`src/rtl/key_input_port_pkg.sv`:
```
`default_nettype none
// ============================================================================
// Module   : io_map_pkg
// Brief    : I/O region map, read-mux select codes and KEY word field layout.
// Revision : 1.0
// ============================================================================
package io_map_pkg;

    localparam logic [3:0] IO_REGION = 4'hF;

    localparam logic [7:0] OFF_HEX  = 8'h00;
    localparam logic [7:0] OFF_LEDR = 8'h04;
    localparam logic [7:0] OFF_LEDG = 8'h08;
    localparam logic [7:0] OFF_KEY  = 8'h10;
    localparam logic [7:0] OFF_SW   = 8'h14;

    localparam logic [1:0] SEL_MEM = 2'd0;
    localparam logic [1:0] SEL_SW  = 2'd1;
    localparam logic [1:0] SEL_KEY = 2'd2;

    localparam int PRESSED_LSB = 0;
    localparam int EVENT_LSB   = 4;

    typedef enum logic [0:0] {
        DEB_HOLD  = 1'b0,
        DEB_COUNT = 1'b1
    } debState_t;

endpackage
`default_nettype wire

```
`src/rtl/key_input_port_if.sv`:
```
`default_nettype none
// ============================================================================
// Module   : key_input_port_if
// Brief    : Load-side read bus between the I/O decoder and the KEY port.
// Revision : 1.0
// ============================================================================
interface key_input_port_if;

    logic        keyEn;
    logic [31:0] key_rdata;
    logic        key_irq;

    modport master (output keyEn, input key_rdata, input key_irq);
    modport slave  (input keyEn, output key_rdata, output key_irq);

endinterface
`default_nettype wire

```
`src/rtl/key_input_port_debouncer.sv`:
```
`default_nettype none
// ============================================================================
// Module   : key_debouncer
// Brief    : One pushbutton: 2-flop synchronizer, inversion and debouncer.
//            KEY_DEBOUNCE_EN selects the counting debouncer; otherwise the
//            stable bit simply follows the synchronized level.
// Revision : 1.0
// ============================================================================
module key_debouncer
    import io_map_pkg::*;
#(
    parameter int DEBOUNCE_CYCLES = 500000
) (
    input  wire logic clk,
    input  wire logic reset_n,
    input  wire logic i_keyRaw,
    output logic      o_stable,
    output logic      o_rise
);

    logic r_sync1;
    logic r_sync2;
    logic r_stable;
    logic w_pressed;
    logic w_stableNext;

    // Sync flops reset to the released (high) level of the active-low pin.
    always_ff @(posedge clk or negedge reset_n) begin
        if (!reset_n) begin
            r_sync1 <= 1'b1;
            r_sync2 <= 1'b1;
        end else begin
            r_sync1 <= i_keyRaw;
            r_sync2 <= r_sync1;
        end
    end

    assign w_pressed = ~r_sync2;

`ifdef KEY_DEBOUNCE_EN
    localparam int                 c_CNT_W    = $clog2(DEBOUNCE_CYCLES + 1);
    localparam logic [c_CNT_W-1:0] c_CNT_LAST = c_CNT_W'(DEBOUNCE_CYCLES - 1);

    debState_t          r_state;
    debState_t          w_stateNext;
    logic [c_CNT_W-1:0] r_cnt;
    logic [c_CNT_W-1:0] w_cntNext;

    always_ff @(posedge clk or negedge reset_n) begin
        if (!reset_n) begin
            r_state  <= DEB_HOLD;
            r_cnt    <= '0;
            r_stable <= 1'b0;
        end else begin
            r_state  <= w_stateNext;
            r_cnt    <= w_cntNext;
            r_stable <= w_stableNext;
        end
    end

    always_comb begin
        w_stateNext  = r_state;
        w_cntNext    = r_cnt;
        w_stableNext = r_stable;
        case (r_state)
            DEB_HOLD, DEB_COUNT: begin
                if (w_pressed == r_stable) begin
                    w_stateNext = DEB_HOLD;
                    w_cntNext   = '0;
                end else if (r_cnt == c_CNT_LAST) begin
                    w_stableNext = ~r_stable;
                    w_stateNext  = DEB_HOLD;
                    w_cntNext    = '0;
                end else begin
                    w_stateNext = DEB_COUNT;
                    w_cntNext   = r_cnt + 1'b1;
                end
            end
            default: begin
                w_stateNext = DEB_HOLD;
                w_cntNext   = '0;
            end
        endcase
    end
`else
    assign w_stableNext = w_pressed;

    always_ff @(posedge clk or negedge reset_n) begin
        if (!reset_n) begin
            r_stable <= 1'b0;
        end else begin
            r_stable <= w_stableNext;
        end
    end
`endif

    // Rise is taken from the next-state value so the event lands on the same
    // edge as the stable bit.
    assign o_stable = r_stable;
    assign o_rise   = w_stableNext & ~r_stable;

endmodule
`default_nettype wire

```
`src/rtl/key_input_port.sv`:
```
`default_nettype none
// ============================================================================
// Module   : key_input_port
// Brief    : Memory-mapped KEY peripheral: debounced levels, sticky
//            clear-on-read press events and the 32-bit read word.
//            Debounce counters enabled by KEY_DEBOUNCE_EN.
// Revision : 1.0
// ============================================================================
module key_input_port
    import io_map_pkg::*;
#(
    parameter int KEY_W           = 4,
    parameter int DEBOUNCE_CYCLES = 500000
) (
    input  wire logic             clk,
    input  wire logic             reset_n,
    input  wire logic [KEY_W-1:0] key_in,
    key_input_port_if.slave       bus
);

    logic [KEY_W-1:0] w_stable;
    logic [KEY_W-1:0] w_rise;
    logic [KEY_W-1:0] r_events;

    for (genvar gi = 0; gi < KEY_W; gi++) begin : g_key
        key_debouncer #(
            .DEBOUNCE_CYCLES (DEBOUNCE_CYCLES)
        ) u_debouncer (
            .clk      (clk),
            .reset_n  (reset_n),
            .i_keyRaw (key_in[gi]),
            .o_stable (w_stable[gi]),
            .o_rise   (w_rise[gi])
        );
    end

    // A read clears everything except an event arriving on the same edge.
    always_ff @(posedge clk or negedge reset_n) begin
        if (!reset_n) begin
            r_events <= '0;
        end else if (bus.keyEn) begin
            r_events <= w_rise;
        end else begin
            r_events <= r_events | w_rise;
        end
    end

    assign bus.key_rdata = (32'(r_events) << EVENT_LSB) | (32'(w_stable) << PRESSED_LSB);
    assign bus.key_irq   = |r_events;

endmodule
`default_nettype wire
```
`src/flat_wrapper.sv`:
```
// flat-port wrapper written by rule: the top's interface ports become plain ports
module key_input_port_flat import io_map_pkg::*;
#(
    parameter int KEY_W           = 4,
    parameter int DEBOUNCE_CYCLES = 500000
)
  (clk, reset_n, key_in, bus_keyEn, bus_key_rdata, bus_key_irq);
  key_input_port_if bus_i ();
  input  wire logic clk;
  input  wire logic reset_n;
  input  wire logic [KEY_W-1:0] key_in;
  input wire logic [$bits(bus_i.keyEn)-1:0] bus_keyEn;
  output wire logic [$bits(bus_i.key_rdata)-1:0] bus_key_rdata;
  output wire logic [$bits(bus_i.key_irq)-1:0] bus_key_irq;
  assign bus_i.keyEn = bus_keyEn;
  assign bus_key_rdata = bus_i.key_rdata;
  assign bus_key_irq = bus_i.key_irq;
  key_input_port #(.KEY_W(KEY_W), .DEBOUNCE_CYCLES(DEBOUNCE_CYCLES)) u_core (.clk(clk), .reset_n(reset_n), .key_in(key_in), .bus(bus_i));
endmodule
```
`config.mk`:
```
export PLATFORM = asap7
export DESIGN_NAME = key_input_port_flat
export DESIGN_NICKNAME = d
export VERILOG_FILES = /design/src/rtl/key_input_port_pkg.sv /design/src/rtl/key_input_port_if.sv /design/src/rtl/key_input_port_debouncer.sv /design/src/rtl/key_input_port.sv /design/src/flat_wrapper.sv
export SDC_FILE = /design/constraint.sdc
export NUM_CORES = 1
export LEC_CHECK = 0
export ABC_AREA = 1
export BUFFER_PORTS_ARGS = -buffer_cell BUFx2_ASAP7_75t_R
export CAP_MARGIN = 20
export CORE_MARGIN = 1
export CORE_UTILIZATION = 40
export CORNER = WC
export DETAILED_ROUTE_END_ITERATION = 8
export HOLD_SLACK_MARGIN = 5.0
export PLACE_DENSITY = 0.75
export SKIP_CTS_REPAIR_TIMING = 1
export SLEW_MARGIN = 20
export SYNTH_ARGS = -nofsm -noshare
export SYNTH_HDL_FRONTEND = slang
export SYNTH_SLANG_ARGS = --single-unit
```
`constraint.sdc`:
```
# times in ps, capacitances in fF
create_clock -name clk -period 220 [get_ports clk]
set_clock_uncertainty 20 [all_clocks]
set_input_delay 11 -clock clk [delete_from_list [all_inputs] [get_ports clk]]
set_output_delay 11 -clock clk [all_outputs]
set_load 2 [all_outputs]
```
### Word-level counts from Yosys, hierarchy flattened

Index checks and enable logic that the tools add are counted.

* flip-flop bits (word level): 16
* bits in latches: 0
* bits in writable memories: 0
* bits in read-only memories: 0
* bits of input ports: 7
* output and inout bits: 33
* logic and storage cells: 29
* memories: 0

* add/sub/neg operators: 0
* $mul: 0
* div/mod/pow operators: 0
* order comparisons: 0
* equal/unequal tests: 0
* shift-type cells: 0
* mux-type cells: 1
* bitwise gates (word level): 14
* reduce and logical (&&, ||, !) cells: 1

Operators by type and width (count)
* NOT 1 bit: 8
* bitwise OR 8 x 4 -> 8 bit: 1
* bitwise AND 1 bit: 4
* 2-to-1 mux 4 bit: 1
* bitwise OR 4 bit: 1
* OR reduction 4 bit: 1

### Logic depth before layout (Yosys ltp)

Gate-level depths: netlist of the first run.

* word-level depth: 4
* gate-level depth with buffers: 2
* mapped depth without buffers: 2

### By module

Synthesis of the first run repeated with hierarchy kept, for this count alone.

* cells, all modules: 73
* area, all modules: 10.264 µm²

Modules (own cells, without submodules)
* key_debouncer: times used 4, cells each 7, area each 1.414 µm², sequential area each 1.137 µm²
* key_input_port: times used 1, cells each 45, area each 4.607 µm², sequential area each 1.516 µm²

### Least setup slack after synthesis of the first run

No wires, ideal clock.

* path type: reg2out
* from: reg u_core.r_events[2]
* to: out bus_key_irq
* arrival: 160.5 ps
* required time: 189.0 ps
* slack: 28.5 ps
* cell stages (with the launch flop): 3
* cell sequence: DFFASRHQNx1 AND2x4 NAND2x2

* word-level cells in the longest chain between the ends: 1

Ends and longest elaborated chain
* start, declared: RTL line key_input_port.sv:23 `logic [KEY_W-1:0] r_events;`
* start signal, assigned: RTL line key_input_port.sv:42 `r_events <= w_rise;`
* start signal, assigned: RTL line key_input_port.sv:44 `r_events <= r_events | w_rise;`
* OR reduction 4 bit: RTL line key_input_port.sv:49 `assign bus.key_irq = |r_events;`
* end, declared: RTL line flat_wrapper.sv:14 `output wire logic [$bits(bus_i.key_irq)-1:0] bus_key_irq;`

Every way passes these cells.

### Worst setup path after layout of the first run

* from: reg u_core.r_events[0]
* to: out bus_key_irq

Same word-level chain as after synthesis.

==> reports/metrics.yaml, run 1 <==
status:
  status: "finished with violations"
  violations: "negative setup slack"
cts:
  clkTransAtPathRegs_ps: 40
  cts_max_level: 1
  cts_buffers: 3
  clkLatencyLatePin_ps: 62
  cts.path.max_buffers: 2
  cts-root-buf: "BUFx2"
  cts_tree: "built"
  cts_sinks: 16
hold_path:
  hold-path-endpoint: "u_core.r_events[3]"
  min_from: "bus_keyEn"
  hp-class: "input pin to register"
  hold_path_depth: 5
yosys:
  synth.ff_latch_count: 16
  synthTopCellsByCount: "BUFx2 (28), DFFASRHQNx1 (16), INVx1 (12)"
  ys_top_cells_by_area: "DFFASRHQNx1 (61%), BUFx2 (20%), INVx1 (5.3%)"
  synth_cell_type_count: 9
  synth_warnings: 1
  syn-cell-area_sq_um: 9.97
  synth_top_area_cell: "DFFASRHQNx1"
  synthMostInstantiatedCell: "BUFx2"
  ys_async_sr_fraction_pct: 100
  syn_inst: 69
  yosys.area.top_type_share_pct: 60.8
  seq_area_frac_synth_pct: 60.8
  syn_area_per_cell_sq_um: 0.145
  synth_ff_type: "DFFASRHQNx1"
sta:
  slew_violations: 0
  relSlewSlack_pct: 61.6
  fin_crit_sh_pct: 131
  rsz0062_at_grt: "true"
  finalSetupTns_ps: -412
  fin_ws_ps: -68.1
  report.final.setup_viol: 13
  fmax_mhz: 3470
  hold_ws_ps: 16.4
  worst_pin_slew_ps: 123
  final_hold_viol_count: 0
  period_minus_slack_ps: 288
placement:
  placed_area_sq_um: 12.0
  place.port_buffers: 15
  place.gp.congestion: 0.477
  dpl.cell_count: 134
  hpwl_um: 116
die:
  core_sq_um: 23.9
  ioPinCount: 40
  dieArea_sq_um: 48.9
  die_w_um: 6.99
  chipHeight_um: 6.99
  initial_core_util_pct: 41.8
  rows: 18
setup_path:
  critPathBufInv: 1
  max_stage_delay_ps: 111
  crit_arrival_ps: 257
  cpMaxStageDelayCell: "DFFASRHQNx1"
  r2r-start: "u_core.r_events[0]"
  setup.worst_path.class: "register to primary output"
  critPathLaunchType: "register"
  endpoint_kind: "primary output"
  cp_data_required_time_ps: 189
  r2r_cells: 3
  cpLargestDelayFamily: "flip-flops"
  worstPathCellList: "AND2x4 > NAND2x2 > BUFx6f"
  cp_max_fo: 3
  rrSetupSlack_ps: -22
  timing.rr.end: "u_core.r_events[0]"
route:
  drtIter0Drc: 2
  vias: 655
  drtPass1Iterations: 2
  vias_per_cell: 3.92
  wl_per_cell_um: 1.02
  ant_nets: 0
  drc: 0
  wl_um: 170
  dr_wl_m3_um: 89
  wl_m2_um: 49
  m4_length_um: 14
power_and_ir_drop:
  ir_worst_vdd_mv: 3.25
  power_density_nw_per_um2: 8260
  leakagePower_nw: 122
final_layout:
  drive_gt1_share_pct: 44.3
  final_cell_area_sq_um: 14.9
  stdcell_count: 167
  diodes: 0
  multi_input_area_sq_um: 1.25
  fillers: 141
  regArea_sq_um: 6.07
  finish.utilization_pct: 62.5
  nets: 140
  area_growth_pct: 49.7
flow_run:
  drv_cap: 0
grt:
  grtUsageTotal_pct: 3.44
  overflow: 0
  grt_max_degree: 17
  grt_pass1_wl_um: 214
  grt_pass1_vias: 542
## placed cells by master, fill, tap and decap left out
cell type	Yosys	layout
NAND2x1	4	4
INVx1	12	9
TIEHIx1	1	16
DFFASRHQNx1	16	16
BUFx3	0	11
NAND2x2	1	1
OAI21x1	4	4
INVx2	0	3
AND2x4	2	2
TIELOx1	1	24
BUFx6f	0	4
BUFx2	28	37
## cell type report
| class | count | share of cell area [%] |
|---|---|---|
| clock buffers | 3 | 1.46 |
| inverters | 12 | 3.81 |
| repair buffers | 49 | 27.0 |
| tie cells | 40 | 11.7 |
| flip-flops and latches | 16 | 40.6 |
| multi-input cells | 11 | 8.40 |
| well taps | 36 | 7.03 |
## flip-flops by register name (all words and copies together) (netlist names)
| name | cells |
|---|---|
| u_core.g_key.u_debouncer.o_stable | 4 |
| u_core.g_key.u_debouncer.r_sync2 | 4 |
| u_core.r_events | 4 |
| u_core.g_key.u_debouncer.r_sync1 | 4 |
## power by group
part           total (W)  leakage, nW  switching [W]  internal [W]
registers      0.0000598         39.5     0.00000256     0.0000572
clock network  0.0000301         2.83      0.0000191     0.0000110
logic          0.0000335         80.0      0.0000166     0.0000168
## worst reg2reg max path: cells and delay by family (launching register included)
family / cells / stage delay (ps)
AOI/OAI and AO/OA: 1 / 16
DFF: 1 / 111
buffers and inverters: 2 / 71
## routing by layer
| layer | GRT usage (%) | part of all wire, % | vias to the layer above |
|---|---|---|---|
| M7 | 0 | 0 | - |
| M5 | 3.45 | 10 | 0 |
| M2 | 5.66 | 29 | 323 |
| M3 | 5.91 | 52 | 50 |
| M4 | 2.36 | 8.2 | 29 |
| M1 | - | - | 253 |
| M6 | 0 | 0 | 0 |
## how the worst max path moves through the flow
stage	from	endpoint	depth (start not counted)	slack, ps
after floorplan	u_core.r_events[2]	bus_key_irq	2	28
after global placement	u_core.r_events[0]	bus_key_irq	3	9
after detailed placement	u_core.r_events[2]	bus_key_irq	3	7
after CTS	u_core.r_events[0]	bus_key_irq	3	-70
after global routing	u_core.r_events[0]	bus_key_irq	3	-80
final	u_core.r_events[0]	bus_key_irq	3	-68
## logic make-up after synthesis
kind of cell	Yosys count	share of synthesized area, %
and+or+nand+nor	7	7.89
AOI/OAI and AO/OA	4	4.68
buffers and inverters	40	25.7
other	2	0.877
DFF	16	60.8
## per-stage QoR
| stage | worst slack (ps) | power [W] |
|---|---|---|
| final | -68.1 | 0.000123 |
| after CTS | -70.5 | 0.000112 |
| after floorplan | 28.5 | 0.0000806 |
| after global routing | -79.7 | 0.000128 |
| after detailed placement | 7.15 | 0.0000827 |
| after global placement | 9.32 | 0.0000823 |
No activity file was read; power rests on OpenSTA's default activity.
==> inputs of run 2 (changes only) <==
- ABC_AREA: 1 -> default
- PLACE_DENSITY: 0.75 -> 0.76
==> run 2 against run 1 <==
Compared with the run above: the flow still finishes with violations (negative setup slack); cell count down 8.4%; final area down 7.8%; total power down 5.4%; combinational power down 17%; critical path depth unchanged; die area down 2.7%; clock-buffer cell count unchanged; synthesized area down 3.8%; largest cell class unchanged; largest power group unchanged; non-clock buffer count down 8; maximum frequency down 1.0%.
==> reports/metrics.yaml, run 2 <==
status:
  status: "finished with violations"
  violations: "negative setup slack"
power_and_ir_drop:
  p_switching_w: 0.0000352
  power_frac_comb_pct: 23.8
  total_power_w: 0.000117
  power.internal_w: 0.0000814
  power_density_nw_per_um2: 8480
  leakagePower_nw: 108
  clock_power_share_pct: 25.2
  ir_worst_vdd_mv: 3.36
  switching_share_pct: 30.2
  power.sequential.fraction_pct: 51.1
die:
  chipHeight_um: 6.90
  initial_core_util_pct: 43.0
  dieArea_sq_um: 47.6
  core_sq_um: 22.3
  rows: 17
  ioPinCount: 40
  die_w_um: 6.90
sta:
  worst_pin_slew_ps: 126
  fmax_mhz: 3440
  hold_ws_ps: 15.6
  relSlewSlack_pct: 60.6
  rsz0062_at_grt: "true"
  fin_ws_ps: -71.1
  fin_crit_sh_pct: 132
  period_minus_slack_ps: 291
  slew_violations: 0
  report.final.setup_viol: 11
  final_hold_viol_count: 0
yosys:
  ys_async_sr_fraction_pct: 100
  synth_top_area_cell: "DFFASRHQNx1"
  syn-cell-area_sq_um: 9.59
  synthTopCellsByCount: "BUFx2 (28), DFFASRHQNx1 (16), INVx1 (9)"
  synth_cell_type_count: 9
  synth_ff_type: "DFFASRHQNx1"
  synthMostInstantiatedCell: "BUFx2"
  syn_inst: 65
  yosys.area.top_type_share_pct: 63.2
  seq_area_frac_synth_pct: 63.2
  syn_area_per_cell_sq_um: 0.148
  synth.ff_latch_count: 16
  ys_top_cells_by_area: "DFFASRHQNx1 (63%), BUFx2 (21%), AO22x2 (6.1%)"
  synth_warnings: 1
route:
  ant_nets: 0
  drtIter0Drc: 5
  wl_per_cell_um: 1.08
  vias_per_cell: 3.96
  drtPass1Iterations: 3
  drc: 0
  wl_um: 165
  vias: 606
final_layout:
  drive_gt1_share_pct: 44.5
  diodes: 0
  final_cell_area_sq_um: 13.8
  final_common_cell: "BUFx2"
  nets: 128
  area_growth_pct: 43.5
  final_cell_mix: "BUFx2 (32), TIELOx1 (24), DFFASRHQNx1 (16), TIEHIx1 (16)"
placement:
  place.gp.congestion: 0.474
  hpwl_um: 125
  place.port_buffers: 15
  placed_area_sq_um: 11.3
  place_ws_ps: -2.14
setup_path:
  cp_data_required_time_ps: 189
  worstPathCellList: "AND4x1 > INVx2 > BUFx6f"
  critPathLaunchType: "register"
  critPathBufInv: 2
  setup.worst_path.class: "register to primary output"
  max_stage_delay_ps: 103
  rrSetupSlack_ps: -28
  cp_max_fo: 2
  cpLargestDelayFamily: "flip-flops"
  cpMaxStageDelayCell: "DFFASRHQNx1"
  endpoint_kind: "primary output"
  crit_arrival_ps: 260
grt:
  overflow: 0
  grt_pass1_wl_um: 220
  grt_busiest_layer: "M3"
  m3_usage_pct: 6.83
  grt_max_degree: 17
  grtUsageTotal_pct: 3.72
  m4_usage_pct: 2.83
  grt_pass1_vias: 515
  groute.layer.m2.usage_pct: 6.74
cts:
  clkTransAtPathRegs_ps: 39
  cts_tree: "built"
  cts_max_level: 1
  cts_sinks: 16
  clkLatencyLatePin_ps: 61
  cts.path.max_buffers: 2
  cts-root-buf: "BUFx2"
  cts_buffers: 3
flow_run:
  drv_cap: 0
hold_path:
  hp-class: "input pin to register"
==> run 2: cell count changes in the layout (fill, tap and decap cells not counted), sizes merged <==
cell   change
NAND2      -5
INV        +2
AND4       +1
AND2       -2
BUF        -8
AO22       +4
OAI21      -4
==> run 2: cells by family (layout without fill, tap and decap cells) <==
kind of cell,count (synthesis),after routing,synth area share [%]
AND/OR/NAND/NOR,1,1,1.06
buffers and inverters,42,58,28.7
flip-flops,16,16,63.2
AO/OA/AOI/OAI,4,4,6.08
other,2,40,0.912
==> run 2: path summary, 6_finish.rpt <==
check                                                     from                                   to  cells after the start
max                                         u_core.r_events[2]                          bus_key_irq                      3
min                                                  bus_keyEn                   u_core.r_events[0]                      5
max reg2reg                                 u_core.r_events[3]                   u_core.r_events[3]                      4
min reg2reg                u_core.g_key[2].u_debouncer.r_sync1  u_core.g_key[2].u_debouncer.r_sync2                      1
max in group asynchronous                              reset_n  u_core.g_key[1].u_debouncer.r_sync2                      5
min in group asynchronous                              reset_n                   u_core.r_events[0]                      5
==> run 2: power by group through the flow <==
| stage | registers (W) | clock network (W) | logic (W) |
|---|---|---|---|
| 2_1_floorplan | 0.0000609 | 0 | 0.0000180 |
| 3_3_place_gp | 0.0000611 | 0 | 0.0000177 |
| 3_5_place_dp | 0.0000613 | 0 | 0.0000179 |
| 4_1_cts | 0.0000598 | 0.0000299 | 0.0000179 |
| 5_1_grt | 0.0000598 | 0.0000317 | 0.0000293 |
| 6_report | 0.0000596 | 0.0000294 | 0.0000278 |
==> run 2: worst min-delay path, cell delays in order <==
cell and delay [ps]:
BUFx2 20, BUFx2 23, BUFx2 23, INVx1 16, AO22x2 32
==> run 2: metal layers <==
layer / up-vias / routed length [um]
M7: - / 0
M5: 0 / 10
M6: 0 / 0
M4: 23 / 21
M1: 229 / -
M3: 53 / 87
M2: 301 / 45
==> run 2: through the flow <==
stage          setup TNS [ps]  std cells  util [%]
6_report                 -326        153      61.7
5_1_grt                  -416        153      61.7
4_1_cts                  -322        127      51.6
3_5_place_dp            -2.14        124      50.7
3_3_place_gp                0        124      50.7
2_1_floorplan               0        103         -
==> run 2: final cells by class <==
type | instances | area (sq um)
Clock buffer | 3 | 0.219
Fill cell | 127 | 8.54
Inverter | 14 | 0.714
Multi-Input combinational cell | 5 | 0.685
Sequential cell | 16 | 6.07
Tap cell | 34 | 0.991
Tie cell | 40 | 1.75
Timing Repair Buffer | 41 | 3.34
==> inputs of run 3 (changes only) <==
- CORE_MARGIN: 1 -> 2
- CTS_BUF_LIST: default -> BUFx16f_ASAP7_75t_R
==> run 3 against run 2 <==
Compared with the run above: the run still ends with negative setup slack unresolved; clock-buffer cell count unchanged; critical path depth unchanged; register-to-register slack improved by 23 ps; hold slack got worse by 11 ps; clock power rose to 3.4 times the previous value; wire length increased by 21%; sequential share of layout area fell by 0.73 points; critical path type unchanged; highest routed layer unchanged.
==> reports/metrics.yaml, run 3 (synthesis gave the netlist of run 2 again) <==
status:
  status: "finished with violations"
  violations: "negative setup slack"
setup_path:
  crit_arrival_ps: 229
  max_stage_delay_ps: 86
  critPathLaunchType: "register"
  r2r-start: "u_core.r_events[2]"
  cp_data_required_time_ps: 189
  worstPathCellList: "AND4x1 > INVx2 > BUFx6f"
  cpMaxStageDelayCell: "DFFASRHQNx1"
  r2r_cells: 3
  endpoint_kind: "primary output"
  setup.worst_path.class: "register to primary output"
  rrSetupSlack_ps: -5
  cp_max_fo: 2
  timing.rr.end: "u_core.r_events[2]"
power_and_ir_drop:
  power_frac_comb_pct: 13.9
  leakagePower_nw: 116
  power.internal_w: 0.000144
  clock_power_share_pct: 54.1
  power_density_nw_per_um2: 13400
  switching_share_pct: 23.2
  power.sequential.fraction_pct: 32.0
  ir_worst_vdd_mv: 6.77
  p_switching_w: 0.0000434
cts:
  cts_tree: "built"
  cts_sinks: 16
  cts.path.max_buffers: 2
  cts-root-buf: "BUFx16f"
  clkLatencyLatePin_ps: 49
  clkTransAtPathRegs_ps: 13
  cts_buffers: 3
  cts_max_level: 1
final_layout:
  fillers: 127
  final_cell_area_sq_um: 14.0
  stdcell_count: 148
  diodes: 0
  area_growth_pct: 45.9
  nets: 122
  final_cell_mix: "BUFx2 (28), TIELOx1 (24), DFFASRHQNx1 (16), TIEHIx1 (16), INVx1 (9)"
  final_common_cell: "BUFx2"
  drive_gt1_share_pct: 42.1
hold_path:
  hp-class: "input pin to async pin"
sta:
  finalSetupTns_ps: -178
  fin_ws_ps: -40.0
  hold_ws_ps: 4.97
  fmax_mhz: 3850
  relSlewSlack_pct: 62.4
  final_hold_viol_count: 0
  slew_violations: 0
  period_minus_slack_ps: 260
  report.final.setup_viol: 10
  fin_crit_sh_pct: 118
  worst_pin_slew_ps: 120
  rsz0062_at_grt: "true"
route:
  ant_nets: 0
  m4_length_um: 27
  wl_per_cell_um: 1.34
  dr_wl_m3_um: 97
  vias: 583
  drtIter0Drc: 30
  wl_um: 199
  vias_per_cell: 3.94
  drtPass1Iterations: 4
  wl_m2_um: 58
  drc: 0
grt:
  grt_max_degree: 17
  overflow: 0
  grtUsageTotal_pct: 2.83
  grt_pass1_wl_um: 268
  grt_pass1_vias: 495
die:
  rows: 17
  chipHeight_um: 8.90
  core_sq_um: 22.1
  ioPinCount: 40
  die_w_um: 8.90
  initial_core_util_pct: 43.5
  dieArea_sq_um: 79.2
flow_run:
  drv_cap: 0
placement:
  placed_area_sq_um: 11.3
  dpl.cell_count: 124
  place.port_buffers: 15
  hpwl_um: 154
  place.gp.congestion: 0.482
[run 3: cell types whose count changed in the layout (fill, tap and decap cells not counted), sizes merged]
cell	before	now
BUF	44	38
INV	14	15
[run 3: worst max path at each step]
stage	to	depth (start not counted)	start
2_1_floorplan	u_core.r_events[2]	2	u_core.r_events[2]
3_3_place_gp	bus_key_irq	3	u_core.r_events[2]
3_5_place_dp	bus_key_irq	3	u_core.r_events[3]
4_1_cts	bus_key_irq	3	u_core.r_events[3]
5_1_grt	bus_key_irq	3	u_core.r_events[2]
6_report	bus_key_irq	3	u_core.r_events[3]
[run 3: cell type report]
| cell class | instances | area, sq um | share of cell area (%) |
|---|---|---|---|
| tap | 34 | 0.991 | 7.08 |
| multi-input combinational | 5 | 0.685 | 4.90 |
| sequential | 16 | 6.07 | 43.3 |
| tie | 40 | 1.75 | 12.5 |
| inverter | 14 | 0.714 | 5.10 |
| timing repair buffer | 35 | 2.77 | 19.8 |
| clock buffer | 3 | 0.962 | 6.88 |
| clock inverter | 1 | 0.0583 | 0.417 |
[run 3: per-stage QoR]
stage	worst slack [ps]	power, W	utilization, %
global route	-47.0	0.000193	63.5
detailed placement	-2.56	0.0000793	51.2
floorplan	12.5	0.0000789	-
CTS	-56.7	0.000180	55.8
finish	-40.0	0.000187	63.5
global placement	0.222	0.0000789	51.2
[run 3: worst max-delay path, delay by kind of cell (launching register included)]
family,cells,cell delay [ps]
AND/OR/NAND/NOR,1,53
flip-flops,1,86
buffers and inverters,2,40
[run 3: power groups by stage]
stage               logic (W)  registers [W]  clock network (W)
floorplan           0.0000180      0.0000609                  0
global placement    0.0000179      0.0000611                  0
detailed placement  0.0000181      0.0000612                  0
CTS                 0.0000181      0.0000605           0.000102
global route        0.0000277      0.0000602           0.000105
finish              0.0000259      0.0000599           0.000101
[run 3: per-layer routing]
metal,up-vias,GRT usage [%],part of all wire (%)
M5,0,1.37,8.0
M3,52,5.47,49
M7,-,0,0
M6,0,0,0
M2,285,4.83,29
M4,28,2.29,14
M1,218,-,-
